--- config.mk ---
export PLATFORM = asap7
export DESIGN_NAME = uart_cmd_ctrl_flat
export DESIGN_NICKNAME = d
export VERILOG_FILES = /design/src/rtl/uart_cmd_ctrl_if.sv /design/src/rtl/uart_cmd_ctrl.sv /design/src/flat_wrapper.sv
export SDC_FILE = /design/constraint.sdc
export NUM_CORES = 1
export LEC_CHECK = 0
export ABC_AREA = 1
export BUFFER_PORTS_ARGS = -buffer_cell BUFx2_ASAP7_75t_R
export CAP_MARGIN = 10
export CORE_MARGIN = 1
export CORE_UTILIZATION = 53
export CORNER = BC
export CTS_CLUSTER_SIZE = 30
export DETAILED_ROUTE_END_ITERATION = 12
export PLACE_DENSITY = 0.77
export SETUP_SLACK_MARGIN = 20.0
export SLEW_MARGIN = 0
export SYNTH_ARGS = -nofsm -noshare
export SYNTH_HDL_FRONTEND = slang
export SYNTH_SLANG_ARGS = --single-unit
export TNS_END_PERCENT = 50
--- constraint.sdc ---
# times in ps, capacitances in fF
create_clock -name clk -period 360 [get_ports clk]
set_input_delay 0 -clock clk [delete_from_list [all_inputs] [get_ports clk]]
set_output_delay 0 -clock clk [all_outputs]
set_load 2 [all_outputs]
--- src/rtl/uart_cmd_ctrl_if.sv ---
// uart_cmd_ctrl_if
// Bundles every non-clock/reset signal of the command controller.
//   master : controller side (drives register-file, ALU and TX FIFO controls)
//   slave  : environment side (UART RX, register file, ALU, TX FIFO)
// Signals:
//   rx_p_data/rx_d_vld   received byte and its one-cycle strobe
//   rddata/rddata_vld    register-file read return
//   alu_out/out_vld      ALU result return
//   fifo_full            TX FIFO back-pressure
//   address/wr_data/wr_en/rd_en   register-file access
//   alu_fun/alu_en/clk_en        ALU control and clock-gate enable
//   tx_p_data/tx_d_vld           byte pushed to the TX FIFO
//   clk_div_en/busy/err_pulse    status
interface uart_cmd_ctrl_if #(
  parameter int FRAME_W = 8,
  parameter int ALU_W   = 16,
  parameter int FUN_W   = 4,
  parameter int ADDR_W  = 4
);
  logic [FRAME_W-1:0] rx_p_data;
  logic               rx_d_vld;
  logic [FRAME_W-1:0] rddata;
  logic               rddata_vld;
  logic [ALU_W-1:0]   alu_out;
  logic               out_vld;
  logic               fifo_full;
  logic [ADDR_W-1:0]  address;
  logic [FRAME_W-1:0] wr_data;
  logic               wr_en;
  logic               rd_en;
  logic [FUN_W-1:0]   alu_fun;
  logic               alu_en;
  logic               clk_en;
  logic [FRAME_W-1:0] tx_p_data;
  logic               tx_d_vld;
  logic               clk_div_en;
  logic               busy;
  logic               err_pulse;

  modport master (
    input  rx_p_data, rx_d_vld, rddata, rddata_vld, alu_out, out_vld, fifo_full,
    output address, wr_data, wr_en, rd_en, alu_fun, alu_en, clk_en,
           tx_p_data, tx_d_vld, clk_div_en, busy, err_pulse
  );

  modport slave (
    output rx_p_data, rx_d_vld, rddata, rddata_vld, alu_out, out_vld, fifo_full,
    input  address, wr_data, wr_en, rd_en, alu_fun, alu_en, clk_en,
           tx_p_data, tx_d_vld, clk_div_en, busy, err_pulse
  );
endinterface

--- src/rtl/uart_cmd_ctrl.sv ---
// uart_cmd_ctrl
// Parses UART command frames into register-file writes/reads and ALU runs,
// and serialises results (LSB byte first) into the TX FIFO.
// Ports:
//   clk  system clock
//   rst  synchronous active-low reset
//   bus  uart_cmd_ctrl_if.master, all data/control signals
//
// state    | meaning
// ---------+-------------------------------------------------
// IDLE     | waiting for an opcode byte
// GET_ADDR | AA/BB: waiting for the register address
// GET_DATA | AA: waiting for the write data
// GET_OPA  | CC: waiting for operand A (written to reg 0)
// GET_OPB  | CC: waiting for operand B (written to reg 1)
// GET_FUN  | CC/DD: waiting for the ALU function byte
// WAIT_RD  | waiting for register read data
// WAIT_ALU | waiting for the ALU result
// SEND     | pushing the result bytes to the TX FIFO
module uart_cmd_ctrl #(
  parameter int FRAME_W = 8,
  parameter int ALU_W   = 16,
  parameter int FUN_W   = 4,
  parameter int ADDR_W  = 4,
  parameter int TIMEOUT = 1023
) (
  input  logic            clk,
  input  logic            rst,
  uart_cmd_ctrl_if.master bus
);
  localparam int NBYTES = ALU_W / FRAME_W;
  localparam int CNT_W  = $clog2(NBYTES + 1);
  localparam int TO_W   = $clog2(TIMEOUT);

  localparam logic [FRAME_W-1:0] OP_WR   = FRAME_W'(8'hAA);
  localparam logic [FRAME_W-1:0] OP_RD   = FRAME_W'(8'hBB);
  localparam logic [FRAME_W-1:0] OP_ALU  = FRAME_W'(8'hCC);
  localparam logic [FRAME_W-1:0] OP_ALUN = FRAME_W'(8'hDD);
  localparam logic [FRAME_W-1:0] OP_STAT = FRAME_W'(8'hEE);

  typedef enum logic [3:0] {
    IDLE, GET_ADDR, GET_DATA, GET_OPA, GET_OPB, GET_FUN, WAIT_RD, WAIT_ALU, SEND
  } state_t;

  state_t             state_q, state_d;
  logic               rd_cmd_q, rd_cmd_d;
  logic [ADDR_W-1:0]  addr_q, addr_d;
  logic [FRAME_W-1:0] wr_data_q, wr_data_d;
  logic               wr_en_q, wr_en_d, rd_en_q, rd_en_d;
  logic [FUN_W-1:0]   fun_q, fun_d;
  logic               alu_en_q, alu_en_d, clk_en_q, clk_en_d;
  logic [FRAME_W-1:0] tx_data_q, tx_data_d;
  logic               tx_vld_q, tx_vld_d;
  logic               div_en_q, busy_q, busy_d, err_q, err_d;
  logic [FRAME_W-1:0] err_cnt_q, err_cnt_d;
  logic [TO_W-1:0]    to_q, to_d;
  logic [ALU_W-1:0]   buf_q, buf_d;
  logic [CNT_W-1:0]   cnt_q, cnt_d;
  logic               inc_err, clr_err, accepted, waiting;

  always_ff @(posedge clk) begin
    if (!rst) begin
      state_q   <= IDLE;
      rd_cmd_q  <= 1'b0;
      addr_q    <= '0;
      wr_data_q <= '0;
      wr_en_q   <= 1'b0;
      rd_en_q   <= 1'b0;
      fun_q     <= '0;
      alu_en_q  <= 1'b0;
      clk_en_q  <= 1'b0;
      tx_data_q <= '0;
      tx_vld_q  <= 1'b0;
      div_en_q  <= 1'b0;
      busy_q    <= 1'b0;
      err_q     <= 1'b0;
      err_cnt_q <= '0;
      to_q      <= '0;
      buf_q     <= '0;
      cnt_q     <= '0;
    end else begin
      state_q   <= state_d;
      rd_cmd_q  <= rd_cmd_d;
      addr_q    <= addr_d;
      wr_data_q <= wr_data_d;
      wr_en_q   <= wr_en_d;
      rd_en_q   <= rd_en_d;
      fun_q     <= fun_d;
      alu_en_q  <= alu_en_d;
      clk_en_q  <= clk_en_d;
      tx_data_q <= tx_data_d;
      tx_vld_q  <= tx_vld_d;
      div_en_q  <= 1'b1;
      busy_q    <= busy_d;
      err_q     <= err_d;
      err_cnt_q <= err_cnt_d;
      to_q      <= to_d;
      buf_q     <= buf_d;
      cnt_q     <= cnt_d;
    end
  end

  always_comb begin
    state_d   = state_q;
    rd_cmd_d  = rd_cmd_q;
    addr_d    = addr_q;
    wr_data_d = wr_data_q;
    wr_en_d   = 1'b0;
    rd_en_d   = 1'b0;
    fun_d     = fun_q;
    alu_en_d  = 1'b0;
    tx_data_d = tx_data_q;
    tx_vld_d  = 1'b0;
    buf_d     = buf_q;
    cnt_d     = cnt_q;
    inc_err   = 1'b0;
    clr_err   = 1'b0;
    accepted  = 1'b0;
    waiting   = (state_q != IDLE) && (state_q != SEND);

    case (state_q)
      IDLE: if (bus.rx_d_vld) begin
        case (bus.rx_p_data)
          OP_WR:   begin rd_cmd_d = 1'b0; state_d = GET_ADDR; end
          OP_RD:   begin rd_cmd_d = 1'b1; state_d = GET_ADDR; end
          OP_ALU:  state_d = GET_OPA;
          OP_ALUN: state_d = GET_FUN;
          OP_STAT: begin
            buf_d   = ALU_W'(err_cnt_q);
            cnt_d   = CNT_W'(1);
            clr_err = 1'b1;
            state_d = SEND;
          end
          default: inc_err = 1'b1;
        endcase
      end
      GET_ADDR: if (bus.rx_d_vld) begin
        accepted = 1'b1;
        addr_d   = bus.rx_p_data[ADDR_W-1:0];
        if (rd_cmd_q) begin
          rd_en_d = 1'b1;
          state_d = WAIT_RD;
        end else begin
          state_d = GET_DATA;
        end
      end
      GET_DATA: if (bus.rx_d_vld) begin
        accepted  = 1'b1;
        wr_data_d = bus.rx_p_data;
        wr_en_d   = 1'b1;
        state_d   = IDLE;
      end
      GET_OPA: if (bus.rx_d_vld) begin
        accepted  = 1'b1;
        addr_d    = ADDR_W'(0);
        wr_data_d = bus.rx_p_data;
        wr_en_d   = 1'b1;
        state_d   = GET_OPB;
      end
      GET_OPB: if (bus.rx_d_vld) begin
        accepted  = 1'b1;
        addr_d    = ADDR_W'(1);
        wr_data_d = bus.rx_p_data;
        wr_en_d   = 1'b1;
        state_d   = GET_FUN;
      end
      GET_FUN: if (bus.rx_d_vld) begin
        accepted = 1'b1;
        fun_d    = bus.rx_p_data[FUN_W-1:0];
        alu_en_d = 1'b1;
        state_d  = WAIT_ALU;
      end
      WAIT_RD: begin
        inc_err = bus.rx_d_vld;
        if (bus.rddata_vld) begin
          accepted = 1'b1;
          buf_d    = ALU_W'(bus.rddata);
          cnt_d    = CNT_W'(1);
          state_d  = SEND;
        end
      end
      WAIT_ALU: begin
        inc_err = bus.rx_d_vld;
        if (bus.out_vld) begin
          accepted = 1'b1;
          buf_d    = bus.alu_out;
          cnt_d    = CNT_W'(NBYTES);
          state_d  = SEND;
        end
      end
      SEND: begin
        inc_err = bus.rx_d_vld;
        if (!bus.fifo_full) begin
          tx_data_d = buf_q[FRAME_W-1:0];
          tx_vld_d  = 1'b1;
          buf_d     = buf_q >> FRAME_W;
          cnt_d     = cnt_q - 1'b1;
          if (cnt_q == CNT_W'(1)) state_d = IDLE;
        end
      end
      default: state_d = IDLE;
    endcase

    // Idle-cycle watchdog; an abort never coincides with an accepted
    // byte, so no strobe has been scheduled when it fires.
    to_d = '0;
    if (waiting && !accepted) begin
      if (to_q == TO_W'(TIMEOUT - 1)) begin
        state_d = IDLE;
        inc_err = 1'b1;
      end else begin
        to_d = to_q + 1'b1;
      end
    end

    err_d = inc_err;
    if (clr_err)
      err_cnt_d = '0;
    else if (inc_err && (err_cnt_q != '1))
      err_cnt_d = err_cnt_q + 1'b1;
    else
      err_cnt_d = err_cnt_q;

    clk_en_d = (state_d == GET_FUN) || (state_d == WAIT_ALU);
    busy_d   = (state_d != IDLE);
  end

  assign bus.address    = addr_q;
  assign bus.wr_data    = wr_data_q;
  assign bus.wr_en      = wr_en_q;
  assign bus.rd_en      = rd_en_q;
  assign bus.alu_fun    = fun_q;
  assign bus.alu_en     = alu_en_q;
  assign bus.clk_en     = clk_en_q;
  assign bus.tx_p_data  = tx_data_q;
  assign bus.tx_d_vld   = tx_vld_q;
  assign bus.clk_div_en = div_en_q;
  assign bus.busy       = busy_q;
  assign bus.err_pulse  = err_q;
endmodule

--- src/flat_wrapper.sv ---
// flat-port wrapper written by rule: the top's interface ports become plain ports
module uart_cmd_ctrl_flat 
#(
  parameter int FRAME_W = 8,
  parameter int ALU_W   = 16,
  parameter int FUN_W   = 4,
  parameter int ADDR_W  = 4,
  parameter int TIMEOUT = 1023
)
  (clk, rst, bus_rx_p_data, bus_rx_d_vld, bus_rddata, bus_rddata_vld, bus_alu_out, bus_out_vld, bus_fifo_full, bus_address, bus_wr_data, bus_wr_en, bus_rd_en, bus_alu_fun, bus_alu_en, bus_clk_en, bus_tx_p_data, bus_tx_d_vld, bus_clk_div_en, bus_busy, bus_err_pulse);
  uart_cmd_ctrl_if #(.FRAME_W(FRAME_W), .ALU_W(ALU_W), .FUN_W(FUN_W), .ADDR_W(ADDR_W)) bus_i ();
  input  logic clk;
  input  logic rst;
  input wire logic [$bits(bus_i.rx_p_data)-1:0] bus_rx_p_data;
  input wire logic [$bits(bus_i.rx_d_vld)-1:0] bus_rx_d_vld;
  input wire logic [$bits(bus_i.rddata)-1:0] bus_rddata;
  input wire logic [$bits(bus_i.rddata_vld)-1:0] bus_rddata_vld;
  input wire logic [$bits(bus_i.alu_out)-1:0] bus_alu_out;
  input wire logic [$bits(bus_i.out_vld)-1:0] bus_out_vld;
  input wire logic [$bits(bus_i.fifo_full)-1:0] bus_fifo_full;
  output wire logic [$bits(bus_i.address)-1:0] bus_address;
  output wire logic [$bits(bus_i.wr_data)-1:0] bus_wr_data;
  output wire logic [$bits(bus_i.wr_en)-1:0] bus_wr_en;
  output wire logic [$bits(bus_i.rd_en)-1:0] bus_rd_en;
  output wire logic [$bits(bus_i.alu_fun)-1:0] bus_alu_fun;
  output wire logic [$bits(bus_i.alu_en)-1:0] bus_alu_en;
  output wire logic [$bits(bus_i.clk_en)-1:0] bus_clk_en;
  output wire logic [$bits(bus_i.tx_p_data)-1:0] bus_tx_p_data;
  output wire logic [$bits(bus_i.tx_d_vld)-1:0] bus_tx_d_vld;
  output wire logic [$bits(bus_i.clk_div_en)-1:0] bus_clk_div_en;
  output wire logic [$bits(bus_i.busy)-1:0] bus_busy;
  output wire logic [$bits(bus_i.err_pulse)-1:0] bus_err_pulse;
  assign bus_i.rx_p_data = bus_rx_p_data;
  assign bus_i.rx_d_vld = bus_rx_d_vld;
  assign bus_i.rddata = bus_rddata;
  assign bus_i.rddata_vld = bus_rddata_vld;
  assign bus_i.alu_out = bus_alu_out;
  assign bus_i.out_vld = bus_out_vld;
  assign bus_i.fifo_full = bus_fifo_full;
  assign bus_address = bus_i.address;
  assign bus_wr_data = bus_i.wr_data;
  assign bus_wr_en = bus_i.wr_en;
  assign bus_rd_en = bus_i.rd_en;
  assign bus_alu_fun = bus_i.alu_fun;
  assign bus_alu_en = bus_i.alu_en;
  assign bus_clk_en = bus_i.clk_en;
  assign bus_tx_p_data = bus_i.tx_p_data;
  assign bus_tx_d_vld = bus_i.tx_d_vld;
  assign bus_clk_div_en = bus_i.clk_div_en;
  assign bus_busy = bus_i.busy;
  assign bus_err_pulse = bus_i.err_pulse;
  uart_cmd_ctrl #(.FRAME_W(FRAME_W), .ALU_W(ALU_W), .FUN_W(FUN_W), .ADDR_W(ADDR_W), .TIMEOUT(TIMEOUT)) u_core (.clk(clk), .rst(rst), .bus(bus_i));
endmodule
After elaboration in Yosys (flattened, before gate mapping). Index checks and enable logic that the tools add are counted.

Flip-flop bits (word level): 73. Output and inout port bits: 32. Word-level logic and storage cells: 126.

Add/sub/neg operators: 3. Equality and inequality tests: 27. Mux-type cells: 47. Bitwise operators: 3. Reduce and logical (&&, ||, !) cells: 28.

Operator list (number): $mux W16 (5); $pmux W16 S4 (1); $mux W4 (15); $eq A8 B8 Y1 const B (5); $pmux W4 S9 (1); $eq A4 B3 Y1 const B (6); $ne A2 B2 Y1 const B (8); $pmux W4 S4 (1); $mux W1 (13); $pmux W4 S3 (1); $reduce_and A2 Y1 (6); $reduce_bool A4 Y1 (3); $add A10 B1 Y10 const B (1); $eq A10 B10 Y1 const B (1); $mux W2 (5); $reduce_or A5 Y1 (2); $reduce_or A3 Y1 (3); $add A8 B1 Y8 const B (1); $eq A4 B2 Y1 const B (2); $ne A8 B8 Y1 const B (1); $pmux W2 S4 (1); $reduce_and A3 Y1 (2); $reduce_and A6 Y1 (1); $eq A4 B1 Y1 const B (1); 16 further kinds (22).

Longest topological paths before layout. Gate-level depths: netlist of run 1.

Depth after elaboration: 9. Gate-level depth with buffers: 10. Depth with buffers taken out: 10.

Least setup slack after synthesis of run 1. Ideal clock, no wire load.

Path type: reg2reg. Start: register u_core.state_q[3]. End: register u_core.buf_q[0]. Library setup time: 13.9 ps. Arrival: 210.8 ps. Required time: 346.1 ps. Slack: 135.4 ps. Stages on the path, launching flop included: 11. Buffers on the path: 1. Period minus slack after synthesis: 224.6 ps. Cells stage by stage: DFFHQNx1 -> INVx2 -> NOR2x2 -> AND2x4 -> INVx2 -> OAI21x1 -> AOI21x1 -> AND2x4 -> BUFx12f -> OAI21x1 -> AOI21x1.

Cells in the longest elaborated chain, start to end: 3. Elaborated cells between the ends (all ways): 12.

RTL lines: from (decl) (line uart_cmd_ctrl.sv:45) `state_t state_q, state_d;`; from (signal assigned) (line uart_cmd_ctrl.sv:82) `state_q <= state_d;`; $eq A4 B3 Y1 (tied with other cells) (line uart_cmd_ctrl.sv:121) `case (state_q)`; $reduce_bool A4 Y1 (no source line) / $ne A2 B2 Y1 (equally long branches); $reduce_and A6 Y1 (no source line); to (signal assigned) (line uart_cmd_ctrl.sv:98) `buf_q <= buf_d;`; to (decl) (line uart_cmd_ctrl.sv:57) `logic [ALU_W-1:0] buf_q, buf_d;`.

Parallel ways exist; a longest one is shown, timed or not. A chain may end at the register's enable or synchronous reset.

Final worst setup path of run 1.
Start: register u_core.state_q[1]. End: register u_core.buf_q[9].

The elaborated chain is that of the path after synthesis.

==> summary.md, run 1 <==
| Metric | Value |
|---|---|
| Initial Util | `54.7%` |
| Clk sinks | `73` |
| Startpoint class of the critical path | `flip-flop` |
| Sw Pwr | `153 uW` |
| Asr flop ratio synth | `0%` |
| CTS tree | `built` |
| H-tree depth | `3` |
| Pre-CTS setup slack | `93.6 ps` |
| Slowest stage delay, CP | `62 ps` |
| Post-DP HPWL | `832 um` |
| CP Cell Sequence | `AND3x2, NAND2x1, AND2x2, NAND2x2, AND2x4, NAND2x1, AOI21x1` |
| Post-CTS Resized | `0` |
| Sw Share | `25.4%` |
| Worst relative slew slack | `69.4%` |
| DR WL/cell | `1.63 um` |
| First-pass GRT wire length | `1.92 mm` |
| Flop pwr share | `51.0%` |
| Max-cap violations | `0` |
| Clock Power Share | `39.3%` |
| Final Instance Area | `72.3 um^2` |
| Top Layer Used | `M5` |
| Crit path kind | `flip-flop to flip-flop` |
| # diodes | `0` |
| GRT Overall Usage | `9.14%` |
| Crit path max-delay family | `simple AND/OR/NAND/NOR gates` |
| CTS buffer count | `9` |
| Post-synth top flop | `DFFHQNx1` |
| TNS Setup | `0 ps` |
| DRT M2 WL | `428 um` |
| Most instantiated cells after synthesis | `DFFHQNx1, INVx1, NAND2x1` |
| FF-to-FF Start | `u_core.state_q[1]` |
| Synth warn | `1` |
| Total Power | `603 uW` |
| Hold path cells | `7` |
| Largest net degree at the start of global routing | `30` |
| Clock transition at path regs | `30 ps` |
| RSZ-0062 raised after global routing | `false` |
| CP arrival | `315 ps` |
| Post-Synthesis Net Count | `526` |
| Setup-failing EPs final | `0` |
| CP Capture Type | `flip-flop` |
| Critical path buffers and inverters | `0` |
| Clk root buf | `BUFx2` |
| Iter 0 DRT Violations | `88` |
| Remaining DRCs | `0` |
| Dominant cell type by area after synthesis | `DFFHQNx1` |
| Final Hold Violating Endpoints | `0` |
| Register bit total from synthesis | `73` |
| Die area | `158 um^2` |
| Ports | `70` |
| Rows | `38` |
| Crit path depth | `7` |
| Slowest-stage cell, CP | `DFFHQNx1` |
| Setup ws final | `80.5 ps` |
| Clock period minus worst slack | `279 ps` |
| Antenna-violating nets left | `0` |
| Via count | `4,416` |
| Hold_buf cts | `74` |
| Period utilization | `77.6%` |
| Hold path startpoint | `bus_alu_out[5]` |
| Worst Clk Skew | `4.21 ps` |
| RePlAce Congestion | `0.550` |
| 1st-pass router iterations | `4` |
| Status | `finished, final reports clean` |
| Unique masters post-synth | `32` |
| Fin nets | `665` |
| Cell count after synthesis | `488` |
| Setup repair bufs after CTS | `0` |
| Layout cell share with drive strength beyond 1 | `36.7%` |
| Top cells by area, synth | `DFFHQNx1, NAND2x1, AOI21x1` |
| Vias per inst | `6.24` |
| Sequential area share after synthesis | `36.0%` |
| Top cell type's share of synthesized area | `36.0%` |
| CORE AREA | `108 um^2` |
| Clk buf depth | `2` |
| Clock latency on the worst-skew pair | `49 ps` |
| CP required | `396 ps` |
| Routed wl M3 | `575 um` |
| Power per Cell Area | `8340 nW/um^2` |
| CP max FO | `19` |
| Avg Inst Size Synth | `0.121 um^2` |
| Mapped Area | `59.1 um^2` |
| GR Overflow Total | `0` |
| M4 WL post-DR | `97 um` |
| Leakage | `46.9 nW` |
| Vias in the first global route | `4,326` |
| # fillers | `560` |
| Worst Max-Slew Pin Slew | `97.9 ps` |
| Max rail drop VDD | `3.60 mV` |
| Hold Path Class | `input port to flip-flop` |
| Finished Core Util | `66.9%` |
| FMAX | `3580 MHz` |
| Crit path launch | `u_core.state_q[1]` |
| Area Growth Syn to Fin | `22.4%` |
| FF-to-FF path depth | `7` |
| Port bufs | `69` |
| Max-slew violation count | `0` |
| Cell-internal power | `450 uW` |
| Die width | `12.6 um` |
| Most used cell along the critical path | `NAND2x1` |
| Gate power share | `9.7%` |
| Die height | `12.6 um` |
| DP Area | `64.9 um^2` |
| Total routed wirelength | `1.15 mm` |
worst min-delay path, delay by kind of cell:
kind,cells,cell delay [ps]
AOI/OAI and AO/OA,4,30
buffers and inverters,2,24
and+or+nand+nor,1,8
flip-flops by register name, indices dropped and copies added, names as in the netlist:
signal,flops
u_core.buf_q,16
u_core.to_q,10
u_core.bus.tx_p_data,8
u_core.bus.wr_data,8
u_core.err_cnt_q,8
u_core.bus.address,4
u_core.bus.alu_fun,4
u_core.state_q,4
u_core.cnt_q,2
u_core.bus.alu_en,1
u_core.bus.busy,1
u_core.bus.clk_div_en,1
u_core.bus.clk_en,1
u_core.bus.err_pulse,1
u_core.bus.rd_en,1
u_core.bus.tx_d_vld,1
u_core.bus.wr_en,1
u_core.rd_cmd_q,1
layer usage:
metal  up-vias  global-route usage [%]
M2        2273                    19.3
M6           0                       0
M1        1853                       -
M7           -                       0
M4          62                    2.56
M3         228                    19.0
M5           0                    3.61
stage by stage:
step,hold slack (ps),instances
6_report,0.909,708
5_1_grt,0.121,708
4_1_cts,0.0119,707
3_5_place_dp,18.3,617
3_3_place_gp,18.2,617
2_1_floorplan,-9.20,488
cell type report:
| type | count | area (um^2) | share of cell area (%) |
|---|---|---|---|
| repair buffers | 146 | 10.7 | 14.8 |
| inverters | 76 | 3.37 | 4.66 |
| flip-flops and latches | 73 | 21.3 | 29.4 |
| clock buffers | 12 | 1.56 | 2.16 |
| clock inverters | 4 | 0.350 | 0.484 |
| multi-input cells | 321 | 32.8 | 45.4 |
| well taps | 76 | 2.22 | 3.07 |
power by group through the flow:
stage,registers (mW),logic (mW),clock network [mW]
after floorplan,0.320,0.0303,0
after global placement,0.320,0.0453,0
after detailed placement,0.320,0.0455,0
after CTS,0.308,0.0577,0.238
after global routing,0.308,0.0609,0.248
final,0.308,0.0583,0.237
worst paths after layout:
path	to	slack [ps]
worst max-delay path	u_core.buf_q[9]	81
worst min-delay path	u_core.buf_q[5]	0.9
worst min register to register	u_core.bus.tx_p_data[5]	37
worst max register to register	u_core.buf_q[9]	81
logic make-up after synthesis:
family | after synthesis | share of synthesized area, %
buffers and inverters | 94 | 8.34
flip-flops | 73 | 36.0
XOR/XNOR | 9 | 2.44
AO/OA/AOI/OAI | 144 | 26.4
AND/OR/NAND/NOR | 168 | 26.8
cells in the final DEF, fill, tap and decap left out, types with 2 or more instances in the layout:
master    netlist  routed
BUFx2          15     153
INVx1          73      73
DFFHQNx1       73      73
NAND2x1        64      64
AOI21x1        45      45
AO21x1         40      40
NOR2x1         39      39
OA21x2         25      25
AND3x1         23      23
AND2x2         20      20
OAI21x1        18      18
XOR2x2          8       8
AOI22x1         8       8
NAND3x1         7       7
OA211x2         5       5
INVx2           3       3
NOR3x1          3       3
AND2x4          3       3
NAND2x2         2       2
AND4x1          2       2
BUFx12          0       2
INVx5           0       2
INVx3           0       2
BUFx3           1       2
(Power assumes the default switching activity.)
==> run 2: changes to the inputs <==
Settings changed: CORE_UTILIZATION 53 to 52, PLACE_DENSITY 0.77 to 0.79.
Clock period 360 ps to 220 ps, I/O delays scaled along.
==> run 2 against run 1 <==
Compared with the run above:
- utilization up 1.4 points
- power up 53%
- hold slack better by 1.7 ps
- sequential power up 63%
- first-iteration DRC count up 1.1%
- sequential share of layout area down 1.4 points
- cell area up 5.3%
- clock power up 31%
- fmax up 33%
- largest cell class unchanged
- largest power group unchanged
==> summary.md, run 2 (synthesis results as in run 1) <==
| Metric | Value |
|---|---|
| Via count | `4,680 (+6.0%)` |
| First-pass GRT wire length | `2.00 mm (+4.2%)` |
| Setup-failing EPs final | `0 (unchanged)` |
| # fillers | `528 (-5.7%)` |
| FMAX | `4750 MHz (+33%)` |
| Status | `finished, final reports clean` |
| Die area | `160 um^2 (+1.6%)` |
| Ports | `70 (unchanged)` |
| Startpoint class of the critical path | `flip-flop` |
| Crit path kind | `flip-flop to flip-flop` |
| Antenna-violating nets left | `0 (unchanged)` |
| CTS buffer count | `9 (unchanged)` |
| Most flops, register | `u_core.buf_q` |
| Final Instance Area | `76.2 um^2 (+5.3%)` |
| Max rail drop VDD | `5.58 mV (+55%)` |
| Clock latency on the worst-skew pair | `49 ps (about the same)` |
| Total routed wirelength | `1.26 mm (+9.3%)` |
| CTS tree | `built` |
| DP Area | `66.1 um^2 (+1.8%)` |
| Max FFs per register | `16 (unchanged)` |
| Largest regs | `u_core.buf_q x16, u_core.to_q x10` |
| Clock transition at path regs | `27 ps (-3 ps)` |
| H-tree depth | `3 (unchanged)` |
| Max-slew violation count | `0 (unchanged)` |
| Die height | `12.7 um (+0.80%)` |
| Reg-to-reg endpoint | `u_core.buf_q[5]` |
| # diodes | `0 (unchanged)` |
| Fin nets | `696 (+4.7%)` |
| RePlAce Congestion | `0.532 (-3.2%)` |
| Worst setup path end | `u_core.buf_q[5]` |
| Worst Clk Skew | `4.26 ps (+0.0505 ps)` |
| Pre-CTS setup slack | `-4.61 ps (-98.2 ps)` |
| Final hold slack | `2.58 ps (+1.67 ps)` |
| Layout cell share with drive strength beyond 1 | `42.4% (+5.7 points)` |
| Worst Max-Slew Pin Slew | `94.1 ps (-3.84 ps)` |
| Vias per inst | `6.32 (+1.3%)` |
| GRT Overall Usage | `9.49% (+0.35 points)` |
| RSZ-0062 raised after global routing | `true` |
| Multi-input gate area | `33.8 um^2 (+3.0%)` |
| Max-cap violations | `0 (unchanged)` |
| Clk root buf | `BUFx2` |
| R2R setup slack | `10 ps (-71 ps)` |
| Clock period minus worst slack | `210 ps (-69.0 ps)` |
| Leakage | `51.3 nW (+9.3%)` |
| Iter 0 DRT Violations | `89 (+1.1%)` |
| TNS Setup | `0 ps (unchanged)` |
| Largest net degree at the start of global routing | `29 (-3.3%)` |
| Clk sinks | `73 (unchanged)` |
| CP required | `255 ps (-141 ps)` |
| Area Growth Syn to Fin | `29.0%` |
| Hold Path Class | `input port to flip-flop` |
| 1st-pass router iterations | `4 (unchanged)` |
| Remaining DRCs | `0 (unchanged)` |
| Power per Cell Area | `12,100 nW/um^2 (+46%)` |
| Rows | `39 (+2.6%)` |
| Vias in the first global route | `4,477 (+3.5%)` |
| Commonest non-fill, non-tap cell in the layout | `BUFx2` |
| Port bufs | `69 (unchanged)` |
| Leading cell types in the layout, fill and taps excluded | `BUFx2, DFFHQNx1, INVx1, NAND2x1, AOI21x1` |
| DR WL/cell | `1.70 um (+4.4%)` |
| Setup ws final | `9.50 ps (-71.0 ps)` |
| GR Overflow Total | `0 (unchanged)` |
| Die width | `12.7 um (+0.80%)` |
| CP arrival | `246 ps (-70 ps)` |
| CORE AREA | `111 um^2 (+3.2%)` |
| Crit path launch | `u_core.state_q[2]` |
| FF-to-FF path depth | `9 (+2)` |
| Period utilization | `95.7% (+18 points)` |
| Post-DP HPWL | `837 um (+0.54%)` |
| Clk buf depth | `2 (unchanged)` |
| CP Capture Type | `flip-flop` |
| CP max FO | `18 (-1)` |
| Register area | `21.3 um^2 (+0.21%)` |
| Final Hold Violating Endpoints | `0 (unchanged)` |
| Initial Util | `53.0% (-1.7 points)` |
| FF-to-FF Start | `u_core.state_q[2]` |
| Worst relative slew slack | `70.6% (+1.2 points)` |
-- run 2: worst max-delay path: stages (launching register included) --
cell and delay [ps]:
DFFHQNx2 56, NOR2x2 20, BUFx3 18, AND2x4 14, INVx2 5, OAI21x1 12, AOI21x1 16, BUFx6f 22
AO21x1 21, AOI21x1 8
-- run 2: area by class of cell --
cell class | count | area share [%]
multi-input cells | 323 | 44.4
flip-flops and latches | 73 | 28.0
repair buffers | 175 | 18.1
inverters | 76 | 4.58
well taps | 78 | 2.99
clock buffers | 13 | 1.63
clock inverters | 3 | 0.325
-- run 2: worst min path at each step --
stage,from,endpoint,cells after the start
final,bus_rddata[7],u_core.buf_q[7],7
after global routing,bus_alu_out[4],u_core.buf_q[4],7
after CTS,bus_alu_out[14],u_core.buf_q[14],6
after detailed placement,bus_rx_p_data[7],u_core.bus.wr_data[7],2
after global placement,bus_rx_p_data[7],u_core.bus.wr_data[7],2
after floorplan,rst,u_core.bus.clk_div_en,0
-- run 2: metal layers --
layer,wire length [um],GRT usage [%]
M7,0,0
M6,0,0
M5,53,3.30
M4,112,3.14
M3,646,19.6
M2,448,20.3
-- run 2: per-stage QoR --
| stage | instances | total power, mW | utilization [%] |
|---|---|---|---|
| floorplan | 488 | 0.573 | - |
| global placement | 631 | 0.599 | 59.3 |
| detailed placement | 631 | 0.599 | 59.3 |
| CTS | 729 | 0.922 | 66.6 |
| global route | 741 | 0.947 | 68.3 |
| finish | 741 | 0.924 | 68.3 |
-- run 2: timing repair --
| action | 4_1_cts | 5_1_grt |
|---|---|---|
| resized for setup | 10 | 17 |
| cloned | 1 | 1 |
| pin swaps | 8 | 10 |
| hold endpoints to repair | 51 | 4 |
| setup buffers | 11 | 7 |
| hold buffers | 70 | 4 |
| setup endpoints to repair | 57 | 59 |
-- run 2: report_power, final --
group / leakage, nW / switching (mW) / total, mW / internal [mW]
sequential: 12.2 / 0.00281 / 0.503 / 0.501
clock: 1.06 / 0.185 / 0.311 / 0.127
combinational: 38.1 / 0.0544 / 0.110 / 0.0551
==> run 3: changes to the inputs <==
Settings changed: CORE_UTILIZATION 52 to 53, HOLD_SLACK_MARGIN set to 15.0, PLACE_DENSITY 0.79 to 0.77.
Clock period 220 ps to 200 ps, I/O delays scaled along.
==> run 3 against run 2 <==
Compared with the run above:
- the flow now finishes with violations (negative setup slack)
- clock skew increased by 1.1 ps
- cell count increased by 9.6%
- global-route usage rose by 1.7 points
- cell area up 7.8%
- die area is 1.6% lower
- via count increased by 12%
- first-iteration DRC count shrank 3.4%
- clock power is 69% higher
- highest routed layer unchanged
- fmax grew 0.20%
- combinational power is 37% higher
==> summary.md, run 3 (synthesis results as in run 1) <==
| Metric | Value |
|---|---|
| Max-cap violations | `0 (unchanged)` |
| Clock transition at path regs | `33 ps (+6 ps)` |
| Largest regs | `u_core.buf_q x16, u_core.to_q x10` |
| Via count | `5,230 (+12%)` |
| Total routed wirelength | `1.47 mm (+16%)` |
| Hold Path Class | `input port to flip-flop` |
| DR WL/cell | `1.81 um (+6.1%)` |
| Vias in the first global route | `5,086 (+14%)` |
| Die height | `12.6 um (-0.80%)` |
| TNS Setup | `-124 ps (-124 ps)` |
| CP arrival | `249 ps (+4 ps)` |
| Startpoint class of the critical path | `flip-flop` |
| Area Growth Syn to Fin | `39.0%` |
| Remaining DRCs | `0 (unchanged)` |
| Max rail drop VDD | `7.94 mV (+42%)` |
| Power per Cell Area | `15,000 nW/um^2 (+24%)` |
| # diodes | `0 (unchanged)` |
| Antenna-violating nets left | `0 (unchanged)` |
| Leakage | `56.3 nW (+9.8%)` |
| H-tree depth | `3 (unchanged)` |
| Clk buf depth | `2 (unchanged)` |
| Ports | `70 (unchanged)` |
| Clock latency on the worst-skew pair | `51 ps (+2 ps)` |
| Vias per inst | `6.44 (+2.0%)` |
| Leading cell types in the layout, fill and taps excluded | `BUFx2, DFFHQNx1, INVx1, NAND2x1, AOI21x1` |
| Period utilization | `105% (+9.4 points)` |
| Routed wl M3 | `759 um (+17%)` |
| CP max FO | `7 (-11)` |
| Violated checks | `negative setup slack` |
| GR Overflow Total | `0 (unchanged)` |
| Post-Layout Cell Count | `812 (+9.6%)` |
| Rows | `38 (-2.6%)` |
| Max-slew violation count | `0 (unchanged)` |
| Clk sinks | `73 (unchanged)` |
| Die area | `158 um^2 (-1.6%)` |
| DRT M2 WL | `492 um (+9.8%)` |
| Worst relative slew slack | `71.4% (+0.78 points)` |
| FMAX | `4760 MHz (+0.20%)` |
| Clock period minus worst slack | `210 ps (-0.422 ps)` |
| Layout cell share with drive strength beyond 1 | `47.4% (+5.0 points)` |
| Most flops, register | `u_core.buf_q` |
| CTS buffer count | `9 (unchanged)` |
| CP Capture Type | `flip-flop` |
| Post-DP HPWL | `845 um (+1.0%)` |
| Fin nets | `769 (+10%)` |
| RSZ-0062 raised after global routing | `true` |
| Final Hold Violating Endpoints | `0 (unchanged)` |
| RePlAce Congestion | `0.542 (+1.8%)` |
| Initial Util | `54.7% (+1.7 points)` |
| Status | `complete, but fails checks` |
| Worst Max-Slew Pin Slew | `91.6 ps (-2.49 ps)` |
| First-pass GRT wire length | `2.30 mm (+15%)` |
| Port bufs | `69 (unchanged)` |
| Clk root buf | `BUFx2` |
| Finished Core Util | `76.0% (+7.7 points)` |
| Worst Clk Skew | `5.39 ps (+1.13 ps)` |
| DP Area | `68.2 um^2 (+3.2%)` |
| CP required | `239 ps (-16 ps)` |
| Pre-CTS setup slack | `-8.79 ps (-4.18 ps)` |
| GRT Overall Usage | `11.2% (+1.7 points)` |
| Setup-failing EPs final | `31 (+31)` |
| Largest net degree at the start of global routing | `29 (unchanged)` |
| CORE AREA | `108 um^2 (-3.1%)` |
| Placed Cells | `652 (+3.3%)` |
| CTS tree | `built` |
| Crit path kind | `flip-flop to flip-flop` |
| Final Instance Area | `82.1 um^2 (+7.8%)` |
| 1st-pass router iterations | `4 (unchanged)` |
| M4 WL post-DR | `130 um (+16%)` |
| Setup ws final | `-10.1 ps (-19.6 ps)` |
| Max FFs per register | `16 (unchanged)` |
| Die width | `12.6 um (-0.80%)` |
| Commonest non-fill, non-tap cell in the layout | `BUFx2` |
| Iter 0 DRT Violations | `86 (-3.4%)` |
run 3: critical path, stage by stage, from the launching register on:
cell and delay (ps):
DFFHQNx2 55, INVx2 13, NAND2x1 11, NOR2x1 13, NOR2x1 14, NAND3x1 19, BUFx3 16, NOR3x1 8
OAI21x1 12, BUFx6f 17, OAI21x1 9, NOR2x1 10
run 3: per-layer routing:
metal / share of wire (%) / GRT usage, %
M5: 5.7 / 5.39
M4: 8.9 / 2.47
M7: 0 / 0
M2: 34 / 22.5
M3: 52 / 24.1
M6: 0 / 0
run 3: per-stage QoR:
stage               hold slack [ps]  power [mW]
finish                         18.3        1.23
CTS                            15.2        1.22
detailed placement             12.7       0.664
global placement               12.4       0.663
global route                   15.6        1.25
floorplan                     -9.20       0.630
run 3: path summary, 6_finish.rpt:
check / startpoint / endpoint / slack [ps] / cells after the start
worst max-delay path: u_core.state_q[0] / u_core.err_cnt_q[2] / -10 / 11
worst min register to register: u_core.bus.tx_p_data[5] / u_core.bus.tx_p_data[5] / 37 / 1
worst max register to register: u_core.state_q[0] / u_core.err_cnt_q[2] / -10 / 11
worst min-delay path: bus_alu_out[0] / u_core.buf_q[0] / 18 / 7
run 3: power by group:
part	switching, mW	leakage, nW	internal (mW)
sequential	0.00257	12.2	0.551
combinational	0.0697	42.0	0.0809
clock	0.210	2.16	0.318
total	0.282	56.3	0.950
run 3: timing repair:
item / 4_1_cts / 5_1_grt
pin swaps: 22 / 16
setup buffers: 4 / 7
setup endpoints to repair: 64 / 68
endpoints found under the hold margin: 58 / 1
hold buffers: 129 / 1
gates resized for setup: 13 / 7
cloned: 1 / 2
run 3: cell type report:
| type | count | area [um^2] |
|---|---|---|
| well taps | 76 | 2.22 |
| inverters | 76 | 3.47 |
| fillers | 488 | 25.9 |
| repair buffers | 247 | 19.1 |
| clock buffers | 16 | 2.46 |
| flip-flops and latches | 73 | 21.3 |
| multi-input cells | 324 | 33.5 |
